## src/rtl/hazard_ctrl.sv

```systemverilog
// hazard_ctrl: pipeline hazard detection, operand forwarding select and
// multiply/divide occupancy tracking for a classic five-stage pipeline.
// Optional feature macro: HAZARD_FORWARD_EN.
//   Defined:   EX operands forwarded from EX/MEM and MEM/WB; only load-use stalls.
//   Undefined: no forwarding (fwd_a/fwd_b = 00); any RAW against EX or MEM stalls.
module hazard_ctrl #(
  parameter int MD_CYCLES = 8
) (
  input  logic        clk,
  input  logic        reset,
  input  logic        run,
  input  logic [4:0]  id_rs,
  input  logic [4:0]  id_rt,
  input  logic        id_use_rs,
  input  logic        id_use_rt,
  input  logic        id_muldiv,
  input  logic        id_hilo_read,
  input  logic [4:0]  ex_rs,
  input  logic [4:0]  ex_rt,
  input  logic [4:0]  ex_rd,
  input  logic        ex_reg_write,
  input  logic        ex_mem_read,
  input  logic [4:0]  mem_rd,
  input  logic        mem_reg_write,
  input  logic [4:0]  wb_rd,
  input  logic        wb_reg_write,
  input  logic        ex_branch_taken,
  output logic        pc_hold,
  output logic        ifid_hold,
  output logic        idex_bubble,
  output logic        ifid_flush,
  output logic [1:0]  fwd_a,
  output logic [1:0]  fwd_b,
  output logic        md_busy,
  output logic [15:0] stall_cycles
);

  localparam logic [5:0] MD_LOAD = 6'(MD_CYCLES);

  logic [5:0] md_cnt;
  logic       dh;
  logic       sh;
  logic       md_start;
  logic [1:0] fwd_a_raw;
  logic [1:0] fwd_b_raw;

  // A source matches a destination only when it is actually read, the
  // destination is actually written, and the register is not $0.
  function automatic logic reg_match(input logic [4:0] src, input logic used,
                                     input logic [4:0] dst, input logic wr);
    return used && wr && (src != 5'd0) && (src == dst);
  endfunction

  // Operand source select: EX/MEM (newest) wins over MEM/WB.
  function automatic logic [1:0] fwd_sel(input logic [4:0] src);
    if (reg_match(src, 1'b1, mem_rd, mem_reg_write))
      return 2'b10;
    else if (reg_match(src, 1'b1, wb_rd, wb_reg_write))
      return 2'b01;
    else
      return 2'b00;
  endfunction

`ifdef HAZARD_FORWARD_EN
  // Only a load in EX cannot be bypassed in time for the ID instruction.
  assign dh = reg_match(id_rs, id_use_rs, ex_rd, ex_mem_read)
            | reg_match(id_rt, id_use_rt, ex_rd, ex_mem_read);
  assign fwd_a_raw = fwd_sel(ex_rs);
  assign fwd_b_raw = fwd_sel(ex_rt);

  logic unused_inputs;
  assign unused_inputs = ex_reg_write;
`else
  // Without bypass paths every pending write in EX or MEM must drain; the
  // write-first register file covers the WB stage.
  assign dh = reg_match(id_rs, id_use_rs, ex_rd, ex_reg_write)
            | reg_match(id_rt, id_use_rt, ex_rd, ex_reg_write)
            | reg_match(id_rs, id_use_rs, mem_rd, mem_reg_write)
            | reg_match(id_rt, id_use_rt, mem_rd, mem_reg_write);
  assign fwd_a_raw = 2'b00;
  assign fwd_b_raw = 2'b00;

  logic unused_inputs;
  assign unused_inputs = ^{ex_rs, ex_rt, wb_rd, wb_reg_write, ex_mem_read,
                           fwd_sel(5'd0)};
`endif

  assign md_busy  = (md_cnt != 6'd0);
  assign sh       = md_busy && (id_muldiv || id_hilo_read);
  // A mult/div only issues when ID actually advances into EX.
  assign md_start = id_muldiv && !dh && !sh && !ex_branch_taken;

  // Pipeline control: a taken branch squashes the wrong-path instruction and
  // takes priority over any stall; everything is forced low during reset.
  always_comb begin
    pc_hold     = 1'b0;
    ifid_hold   = 1'b0;
    idex_bubble = 1'b0;
    ifid_flush  = 1'b0;
    fwd_a       = 2'b00;
    fwd_b       = 2'b00;
    if (!reset) begin
      fwd_a = fwd_a_raw;
      fwd_b = fwd_b_raw;
      if (ex_branch_taken) begin
        ifid_flush  = 1'b1;
        idex_bubble = 1'b1;
      end else if (dh || sh) begin
        pc_hold     = 1'b1;
        ifid_hold   = 1'b1;
        idex_bubble = 1'b1;
      end
    end
  end

  // Multiply/divide occupancy: load on issue, count down to idle.
  always_ff @(posedge clk or posedge reset) begin
    if (reset) begin
      md_cnt <= 6'd0;
    end else if (run) begin
      if (md_start)
        md_cnt <= MD_LOAD;
      else if (md_cnt != 6'd0)
        md_cnt <= md_cnt - 6'd1;
    end
  end

  // Saturating count of cycles in which the front end was held.
  always_ff @(posedge clk or posedge reset) begin
    if (reset) begin
      stall_cycles <= 16'd0;
    end else if (run && pc_hold && (stall_cycles != 16'hFFFF)) begin
      stall_cycles <= stall_cycles + 16'd1;
    end
  end

endmodule

```

## config.mk

```make
export PLATFORM = asap7
export DESIGN_NAME = hazard_ctrl
export DESIGN_NICKNAME = d
export VERILOG_FILES = /design/src/rtl/hazard_ctrl.sv
export SDC_FILE = /design/constraint.sdc
export NUM_CORES = 1
export LEC_CHECK = 0
export BUFFER_PORTS_ARGS = -buffer_cell BUFx2_ASAP7_75t_R
export CORE_MARGIN = 1
export CORE_UTILIZATION = 45
export CORNER = TC
export CTS_BUF_LIST = BUFx8_ASAP7_75t_R BUFx16f_ASAP7_75t_R
export DETAILED_ROUTE_END_ITERATION = 16
export PLACE_DENSITY = 0.75
export SKIP_CTS_REPAIR_TIMING = 1
export SLEW_MARGIN = 20
export SYNTH_ARGS = -nofsm -noshare
export SYNTH_HDL_FRONTEND = slang
export SYNTH_SLANG_ARGS = --single-unit
```

## constraint.sdc

```tcl
# times in ps, capacitances in fF
create_clock -name clk -period 370 [get_ports clk]
set_input_delay 37 -clock clk [delete_from_list [all_inputs] [get_ports clk]]
set_output_delay 37 -clock clk [all_outputs]
set_load 10 [all_outputs]
```

==> results of run 1 <==
-- layout make-up --
| class | instances | share of cell area |
|---|---|---|
| sequential | 22 | 0.284 |
| clock buffer | 4 | 0.0238 |
| timing repair buffer | 59 | 0.151 |
| tie | 26 | 0.0387 |
| inverter | 26 | 0.0402 |
| tap | 50 | 0.0496 |
| multi-input combinational | 101 | 0.413 |
-- where the power goes --
group | internal [mW] | switching [mW] | total [mW] | leakage [nW]
Sequential | 0.0895 | 0.0154 | 0.105 | 4.04
Clock | 0.0366 | 0.0219 | 0.0586 | 0.955
Combinational | 0.0592 | 0.0960 | 0.155 | 17.0
Total | 0.185 | 0.133 | 0.319 | 22.0
-- logic make-up (layout without fill, tap and decap cells) --
logic type | after synthesis | in the layout | share of synthesized area
flops | 22 | 22 | 0.372
xor+xnor | 24 | 24 | 0.177
other cells | 2 | 26 | 0.00390
compound gates | 24 | 24 | 0.122
buf+inv | 33 | 89 | 0.0872
simple gates | 53 | 53 | 0.238
-- worst paths after layout --
| kind | startpoint | endpoint | slack (ps) | cells after the start |
|---|---|---|---|---|
| worst min-delay path | run | md_cnt[0] | 9 | 2 |
| worst max register to register | stall_cycles[2] | stall_cycles[6] | 29 | 8 |
| max in group asynchronous | reset | stall_cycles[9] | 320 | 3 |
| worst min register to register | md_cnt[5] | md_cnt[5] | 59 | 1 |
| min in group asynchronous | reset | md_cnt[1] | 24 | 3 |
| worst max-delay path | md_cnt[5] | ifid_hold | 12 | 7 |
-- per-layer routing --
metal	routed length [um]	share of wire
M3	195	0.48
M6	0	0
M2	135	0.33
M4	53	0.13
M5	24	0.059
M7	0	0
-- flip-flops by register name, indices dropped and copies added (netlist names) --
| register | flops |
|---|---|
| stall_cycles | 16 |
| md_cnt | 6 |
-- per-stage QoR --
stage          cells  hold slack, ps   util  area [sq um]
2_1_floorplan    182            33.6      -          23.6
3_3_place_gp     282            58.4  0.602          28.5
3_5_place_dp     282            59.1  0.602          28.5
4_1_cts          286            9.39  0.617          29.2
5_1_grt          288            10.4  0.621          29.4
6_report         288            9.15  0.621          29.4
-- layout by cell type (no fill, tap or decap), types with 3 or more instances in the layout --
cell / n
DFFASRHQNx1_ASAP7_75t_R: 22
AND3x1_ASAP7_75t_R: 7
XNOR2x1_ASAP7_75t_R: 8
AOI21x1_ASAP7_75t_R: 11
AND2x2_ASAP7_75t_R: 5
NAND2x1_ASAP7_75t_R: 3
TIEHIx1_ASAP7_75t_R: 22
NOR2x1_ASAP7_75t_R: 10
OA211x2_ASAP7_75t_R: 3
INVx2_ASAP7_75t_R: 3
BUFx2_ASAP7_75t_R: 50
XNOR2x2_ASAP7_75t_R: 16
OR5x1_ASAP7_75t_R: 3
AO21x1_ASAP7_75t_R: 5
BUFx8_ASAP7_75t_R: 4
TIELOx1_ASAP7_75t_R: 4
AND5x1_ASAP7_75t_R: 4
OR3x1_ASAP7_75t_R: 3
AND4x1_ASAP7_75t_R: 5
INVx1_ASAP7_75t_R: 23
BUFx3_ASAP7_75t_R: 9
==> flow_summary.json, run 1 <==
{
  "multi_input_comb_area_sq_um": 12.2,
  "global_route_wire_length_before_repair_um": 681,
  "core.rowCount": 25,
  "clkSinkCount": 22,
  "hpwlAfterDp_um": 357,
  "fillerInstances": 264,
  "final-hold-violation-count": 0,
  "synth-seq-cells": 22,
  "setup-violations-final": 0,
  "setup_repair_after_global_routing_missed_its_margin": "false",
  "gpl.final_weighted_congestion": 0.541,
  "antenna-diode-count": 0,
  "wirelength_routed_um": 409,
  "ys_seq_area_frac": 0.372,
  "critical_path.endpoint_type": "primary output",
  "timing.max_cap.violations": 0,
  "worst-endpoint-arrival_ps": 321,
  "fmaxAchievable_ghz": 2.79,
  "regArea_sq_um": 8.34,
  "global_routing_s_busiest_layer": "M2",
  "timing.critical_path.from_type": "flop",
  "first_global_vias": 1641,
  "synth_top_cell_area_share": 0.372,
  "groute.layer.m4.usage": 0.0336,
  "most_frequent_cell_after_synthesis": "INVx1_ASAP7_75t_R",
  "detailedRoute.firstPassIterationCount": 3,
  "crit_chain": "AND4x1 -> NAND3x2 -> OA21x2 -> OR3x1 -> OR2x2 -> AND2x2 -> BUFx2",
  "synth_largest_area_cell": "DFFASRHQNx1_ASAP7_75t_R",
  "timing.final.max_slew_violations": 0,
  "max-vdd-ir-drop_v": 0.00231,
  "starting_drc_count_in_detailed_routing": 25,
  "chipWidth_um": 9.06,
  "routed_wire_length_per_instance_um": 1.42,
  "worst_slew_pin_slew_ps": 68.8,
  "netlist_top_cells_count": "INVx1_ASAP7_75t_R, DFFASRHQNx1_ASAP7_75t_R, XNOR2x2_ASAP7_75t_R, AOI21x1_ASAP7_75t_R, NOR2x1_ASAP7_75t_R",
  "clock_tree_from_tritoncts": "built",
  "powerDensity_mw_per_mm2": 10800,
  "ratio_of_cells_with_drive_above_1_in_the_final_layout": 0.433,
  "groute.layer.m3.usage": 0.127,
  "core-area_sq_um": 47.4,
  "die_ht_um": 9.06,
  "post-route-drc-count": 0,
  "total_global_routing_overflow": 0,
  "synth.top_cells.by_area": "DFFASRHQNx1_ASAP7_75t_R, XNOR2x2_ASAP7_75t_R, XNOR2x1_ASAP7_75t_R, AOI21x1_ASAP7_75t_R, INVx1_ASAP7_75t_R",
  "fin_crit_ps": 358,
  "maximum_count_of_clock_buffers_along_a_single_path": 2,
  "floorplan.die_area_sq_um": 82.0,
  "port_buffers": 50,
  "critical_path.top_delay_family": "simple AND/OR/NAND/NOR gates",
  "power.leakage_nw": 22.0,
  "drtAntennaViolNets": 0,
  "synth-main-ff-cell": "DFFASRHQNx1_ASAP7_75t_R",
  "critPathRequiredTime_ps": 333,
  "largest_net_degree_at_the_start_of_global_routing": 23,
  "vias": 1620,
  "hold_path_class": "input port to flop",
  "grt.total_usage": 0.0646,
  "detailedPlace.worstSlack_ps": 30.9,
  "routed_via_density": 5.63,
  "cts-htree-levels": 1,
  "cp_slowest_cell": "DFFASRHQNx1_ASAP7_75t_R",
  "worst_clock_skew_ps": 2.25,
  "outcome": "completed",
  "worst-path-max-fanout": 7,
  "async_s_r_ff_share_synth": 1.00,
  "finalCritPeriodShare": 0.969,
  "clockRootBuffer": "BUFx8_ASAP7_75t_R",
  "ys_warn_count": 1,
  "boundaryPins": 72,
  "finalSetupTns_ps": 0,
  "slew-limit-headroom": 0.785,
  "synth_area_per_cell_sq_um": 0.142,
  "postSynthCellCount": 158,
  "total_power_uw": 319,
  "synth.cell_area_sq_um": 22.4,
  "grtUsagem2": 0.127,
  "synthToLayoutAreaGrowth_pct": 31.2,
  "path_clk_slew_ps": 17,
  "criticalPathCategory": "flop to primary output",
  "cp.buffers_inverters": 1,
  "critical-path-max-stage-delay_ps": 63,
  "final_nets": 286,
  "clk-insertion-delay-late_ps": 45,
  "start_util": 0.473,
  "cts-buffers-inserted": 3,
  "timing.final.ws_setup_ps": 11.6,
  "synth_cell_types": 33
}
Note: power is estimated with default switching activity, not from simulation.
==> inputs of run 2 (changes only) <==
--- a/config.mk
+++ b/config.mk
@@ -6,6 +6,7 @@
 export NUM_CORES = 1
 export LEC_CHECK = 0
 export BUFFER_PORTS_ARGS = -buffer_cell BUFx2_ASAP7_75t_R
+export CORE_ASPECT_RATIO = 1.2
 export CORE_MARGIN = 1
 export CORE_UTILIZATION = 45
 export CORNER = TC
==> run 2 against run 1 <==
Die area grew 0.14%. Register-to-register slack worse by 5 ps. First-iteration DRC count down 20%. Clock power hardly changed. Sequential power about the same. Global-route usage increased by 0.17 points. Non-clock buffer count is 3 lower. Critical path depth stayed put. Final cell count up 1.0%. Flip-flop and latch count stayed put. Critical path type unchanged. Largest cell class unchanged. Highest routed layer unchanged.
==> flow_summary.json, run 2 (synthesis gave the netlist of run 1 again) <==
{
  "setup-violations-final": 0,
  "synthToLayoutAreaGrowth_pct": 31.2,
  "max-vdd-ir-drop_v": 0.00232,
  "cts-buffers-inserted": 3,
  "critical_path.endpoint_type": "primary output",
  "routed_wire_length_per_instance_um": 1.43,
  "worst-endpoint-arrival_ps": 324,
  "drtAntennaViolNets": 0,
  "floorplan.die_area_sq_um": 82.1,
  "path_clk_slew_ps": 16,
  "boundaryPins": 72,
  "starting_drc_count_in_detailed_routing": 20,
  "top_flop_regs": "stall_cycles (16), md_cnt (6)",
  "fin_crit_ps": 361,
  "most_common_library_cell_in_the_layout_ignoring_fill_and_taps": "BUFx2_ASAP7_75t_R",
  "port_buffers": 50,
  "timing.max_cap.violations": 0,
  "worst_slew_pin_slew_ps": 66.4,
  "hold_path_class": "input port to flop",
  "vias": 1648,
  "final_instance_area_sq_um": 29.4,
  "critPathRequiredTime_ps": 333,
  "registers.top_by_ff_count": "stall_cycles",
  "outcome": "completed",
  "fmaxAchievable_ghz": 2.77,
  "power.leakage_nw": 21.8,
  "detailedRoute.firstPassIterationCount": 2,
  "total_global_routing_overflow": 0,
  "clockRootBuffer": "BUFx8_ASAP7_75t_R",
  "global_routing_s_busiest_layer": "M3",
  "antenna-diode-count": 0,
  "worst-path-max-fanout": 7,
  "timing.final.max_slew_violations": 0,
  "post_dp_cell_area_sq_um": 28.6,
  "setup_repair_after_global_routing_missed_its_margin": "true",
  "post_layout_nonfiller_instances": 291,
  "place.detailed.instances": 287,
  "finalSetupTns_ps": 0,
  "cts-htree-levels": 1,
  "clock_tree_from_tritoncts": "built",
  "flip_flop_count_of_the_largest_register_all_copies_and_words_added": 16,
  "core.rowCount": 28,
  "die_ht_um": 9.73,
  "regToRegSetupSlack_ps": 23,
  "worst_clock_skew_ps": 2.25,
  "routed_via_density": 5.66,
  "hpwlAfterDp_um": 368,
  "groute.layer.m4.usage": 0.0407,
  "criticalPathCategory": "flop to primary output",
  "groute.layer.m3.usage": 0.135,
  "critical-path-max-stage-delay_ps": 69,
  "global_route_wire_length_before_repair_um": 698,
  "timing.critical_path.from_type": "flop",
  "chipWidth_um": 8.44,
  "finalCritPeriodShare": 0.977,
  "final-hold-violation-count": 0,
  "clkSinkCount": 22,
  "slew-limit-headroom": 0.793,
  "core-area_sq_um": 48.2,
  "crit_chain": "AND4x1 -> NAND3x2 -> OA21x2 -> OR3x1 -> OR2x2 -> AND2x2 -> BUFx4f",
  "start_util": 0.465,
  "post-route-drc-count": 0,
  "maximum_count_of_clock_buffers_along_a_single_path": 2,
  "wirelength_routed_um": 417,
  "gpl.final_weighted_congestion": 0.569,
  "final_nets": 283,
  "largest_net_degree_at_the_start_of_global_routing": 23,
  "most-common-layout-cells": "BUFx2_ASAP7_75t_R, INVx1_ASAP7_75t_R, DFFASRHQNx1_ASAP7_75t_R, TIEHIx1_ASAP7_75t_R, XNOR2x2_ASAP7_75t_R",
  "grtUsagem2": 0.122,
  "cp_slowest_cell": "DFFASRHQNx1_ASAP7_75t_R",
  "grt.total_usage": 0.0663,
  "clk-insertion-delay-late_ps": 45,
  "first_global_vias": 1659,
  "powerDensity_mw_per_mm2": 10700,
  "ratio_of_cells_with_drive_above_1_in_the_final_layout": 0.426
}
-- run 2: path summary, 6_finish.rpt --
check,startpoint,to,cells after the start
max,md_cnt[2],pc_hold,7
min,run,md_cnt[0],2
max reg2reg,stall_cycles[2],stall_cycles[4],8
min reg2reg,md_cnt[5],md_cnt[5],1
max in group asynchronous,reset,stall_cycles[11],3
min in group asynchronous,reset,md_cnt[3],3
-- run 2: worst max-delay path, delay by kind of cell (launching register included) --
family | cells | cell delay, ps
buffers and inverters | 1 | 27
AOI/OAI and AO/OA | 1 | 25
DFF | 1 | 69
and+or+nand+nor | 5 | 156
-- run 2: cell type report --
type	instances	area [sq um]
fill	292	18.8
multi-input combinational	101	12.2
sequential	22	8.34
timing repair buffer	56	4.26
tap	56	1.63
inverter	26	1.18
tie	26	1.14
clock buffer	4	0.700
-- run 2: stage by stage --
stage          setup slack, ps  power [mW]  utilization  hold WS, ps
6_report                  8.59       0.315        0.610         8.80
4_1_cts                 -0.387       0.316        0.609         8.61
5_1_grt                  -2.61       0.325        0.610         9.16
3_5_place_dp              18.6       0.258        0.594         58.7
2_1_floorplan             8.83       0.223            -         33.6
3_3_place_gp              24.0       0.256        0.594         58.5
-- run 2: power breakdown --
part / switching, mW / internal, mW
Combinational: 0.0937 / 0.0555
Clock: 0.0220 / 0.0367
Sequential: 0.0176 / 0.0896
Total: 0.133 / 0.182
-- run 2: per-layer routing --
layer	vias up	wire, um
M1	641	-
M7	-	0
M5	0	18
M6	0	0
M3	85	209
M2	900	135
M4	22	54
==> inputs of run 3 (changes only) <==
--- a/config.mk
+++ b/config.mk
@@ -6,13 +6,15 @@
 export NUM_CORES = 1
 export LEC_CHECK = 0
 export BUFFER_PORTS_ARGS = -buffer_cell BUFx2_ASAP7_75t_R
+export CELL_PAD_IN_SITES_DETAIL_PLACEMENT = 1
+export CELL_PAD_IN_SITES_GLOBAL_PLACEMENT = 2
 export CORE_ASPECT_RATIO = 1.2
 export CORE_MARGIN = 1
-export CORE_UTILIZATION = 45
+export CORE_UTILIZATION = 31
 export CORNER = TC
 export CTS_BUF_LIST = BUFx8_ASAP7_75t_R BUFx16f_ASAP7_75t_R
 export DETAILED_ROUTE_END_ITERATION = 16
-export PLACE_DENSITY = 0.75
+export PLACE_DENSITY_LB_ADDON = 0.1
 export SKIP_CTS_REPAIR_TIMING = 1
 export SLEW_MARGIN = 20
 export SYNTH_ARGS = -nofsm -noshare
==> run 3 against run 2 <==
Sequential share of layout area fell by 0.39 points. Flip-flop and latch count did not move. Clock power fell by 8.9%. Combinational power barely moved. First-iteration DRC count fell by 80%. Worst hold slack got worse by 1.7 ps. Core utilization fell by 19 points. Critical path type unchanged. Critical endpoint is now ifid_hold.
==> flow_summary.json, run 3 (synthesis gave the netlist of run 1 again) <==
{
  "detailedRoute.firstPassIterationCount": 2,
  "setup_repair_after_global_routing_missed_its_margin": "false",
  "outcome": "completed",
  "power.share.combinational": 0.484,
  "final_nets": 284,
  "starting_drc_count_in_detailed_routing": 4,
  "switchingPower_uw": 137,
  "drtAntennaViolNets": 0,
  "path_clk_slew_ps": 18,
  "utilization": 0.421,
  "post_layout_nonfiller_instances": 304,
  "post-route-drc-count": 0,
  "worst-endpoint-arrival_ps": 320,
  "clkSinkCount": 22,
  "clk-insertion-delay-late_ps": 46,
  "r2r_start": "stall_cycles[3]",
  "timing.max_cap.violations": 0,
  "crit-reg2reg-capture": "stall_cycles[4]",
  "power.leakage_nw": 22.0,
  "share_seq_of_total_power": 0.345,
  "finalSetupTns_ps": 0,
  "ratio_of_cells_with_drive_above_1_in_the_final_layout": 0.432,
  "fin_crit_ps": 357,
  "global_route_wire_length_before_repair_um": 831,
  "synthToLayoutAreaGrowth_pct": 33.1,
  "power.internal_uw": 175,
  "registers.top_by_ff_count": "stall_cycles",
  "first_global_vias": 1808,
  "final-hold-violation-count": 0,
  "chipWidth_um": 9.76,
  "criticalPathCategory": "flop to primary output",
  "finalCritPeriodShare": 0.965,
  "maximum_count_of_clock_buffers_along_a_single_path": 2,
  "hold_path_class": "input port to flop",
  "min_to": "md_cnt[0]",
  "most-common-layout-cells": "BUFx2_ASAP7_75t_R, INVx1_ASAP7_75t_R, DFFASRHQNx1_ASAP7_75t_R, TIEHIx1_ASAP7_75t_R, XNOR2x2_ASAP7_75t_R",
  "core.rowCount": 34,
  "most_common_library_cell_in_the_layout_ignoring_fill_and_taps": "BUFx2_ASAP7_75t_R",
  "routed_via_density": 5.45,
  "critPathRequiredTime_ps": 333,
  "topRoutingLayerUsed": "M5",
  "top_flop_regs": "stall_cycles (16), md_cnt (6)",
  "timing.final.max_slew_violations": 0,
  "antenna-diode-count": 0,
  "port_buffers": 50,
  "die_ht_um": 11.3,
  "gpl.final_weighted_congestion": 0.508,
  "routedLengthm2_um": 176,
  "powerDensity_mw_per_mm2": 10500,
  "critical_path.endpoint_type": "primary output",
  "slew-limit-headroom": 0.781,
  "max-vdd-ir-drop_v": 0.00188,
  "floorplan.die_area_sq_um": 110,
  "worstRegToRegCells": 8,
  "place.detailed.instances": 298,
  "clockRootBuffer": "BUFx8_ASAP7_75t_R",
  "worstSetupStartpoint": "md_cnt[2]",
  "switching_share": 0.439,
  "hold_start": "run",
  "setup-violations-final": 0,
  "cts-buffers-inserted": 3,
  "worst_slew_pin_slew_ps": 70.1,
  "start_util": 0.316,
  "wirelength_routed_um": 510,
  "worst-path-max-fanout": 7,
  "clockPowerShare": 0.171,
  "core-area_sq_um": 70.9,
  "largest_net_degree_at_the_start_of_global_routing": 23,
  "cts-htree-levels": 1,
  "worst_clock_skew_ps": 2.46,
  "routed_wire_length_per_instance_um": 1.68,
  "timing.critical_path.from_type": "flop",
  "hpwlAfterDp_um": 445,
  "total_global_routing_overflow": 0,
  "worstHoldPathCells": 2,
  "grt.total_usage": 0.0589,
  "clock_tree_from_tritoncts": "built",
  "m4RoutedLength_um": 37,
  "vias": 1656,
  "boundaryPins": 72,
  "fmaxAchievable_ghz": 2.80,
  "regToRegSetupSlack_ps": 19,
  "wl_m3_um": 271,
  "flip_flop_count_of_the_largest_register_all_copies_and_words_added": 16
}
==> run 3: changes by cell type in the layout (fill, tap and decap cells not counted) <==
| cell | delta |
|---|---|
| BUFx6f_ASAP7_75t_R | +2 |
| AND4x1_ASAP7_75t_R | -1 |
| INVx3_ASAP7_75t_R | +1 |
| BUFx4f_ASAP7_75t_R | -2 |
| BUFx8_ASAP7_75t_R | -1 |
| BUFx3_ASAP7_75t_R | +1 |
| AND4x2_ASAP7_75t_R | +1 |
==> run 3: worst max-delay path, cell delays in order (launching register included) <==
cell	delay [ps]
DFFASRHQNx1_ASAP7_75t_R	69
AND4x2_ASAP7_75t_R	46
NAND3x2_ASAP7_75t_R	18
OA21x2_ASAP7_75t_R	24
OR3x1_ASAP7_75t_R	35
OR2x2_ASAP7_75t_R	28
AND2x2_ASAP7_75t_R	26
BUFx6f_ASAP7_75t_R	24
==> run 3: how the worst max path moves through the flow <==
stage / slack (ps) / end
after global routing: 2 / ifid_hold
after floorplan: 9 / pc_hold
after detailed placement: 15 / stall_cycles[0]
after global placement: 18 / stall_cycles[0]
after CTS: -5 / ifid_hold
final: 13 / ifid_hold
==> run 3: final cells by class <==
cell class,instances,area [sq um]
fill,470,41.1
multi-input combinational,101,12.2
sequential,22,8.34
timing repair buffer,57,4.40
tap,68,1.98
inverter,26,1.18
tie,26,1.14
clock buffer,3,0.525
clock inverter,1,0.0729
==> run 3: per-stage QoR <==
step           worst slack, ps  cell area, sq um  hold WS (ps)  power, mW
2_1_floorplan             8.83              23.6          33.6      0.223
3_3_place_gp              18.4              28.9          58.4      0.255
3_5_place_dp              15.2              28.9          59.0      0.258
4_1_cts                  -4.76              29.5          7.16      0.310
5_1_grt                   2.50              29.8          7.97      0.323
6_report                  13.0              29.8          7.11      0.313
==> run 3: power groups by stage <==
stage	registers (mW)	clock network, mW	logic (mW)
finish	0.108	0.0535	0.151
CTS	0.109	0.0537	0.147
floorplan	0.112	0	0.111
global route	0.110	0.0561	0.157
detailed placement	0.110	0	0.147
global placement	0.110	0	0.145
==> run 3: metal layers <==
metal,GRT usage,vias to the layer above
M7,0,-
M6,0,0
M5,0.0227,0
M4,0.0225,28
M3,0.135,95
M2,0.105,893
M1,-,640
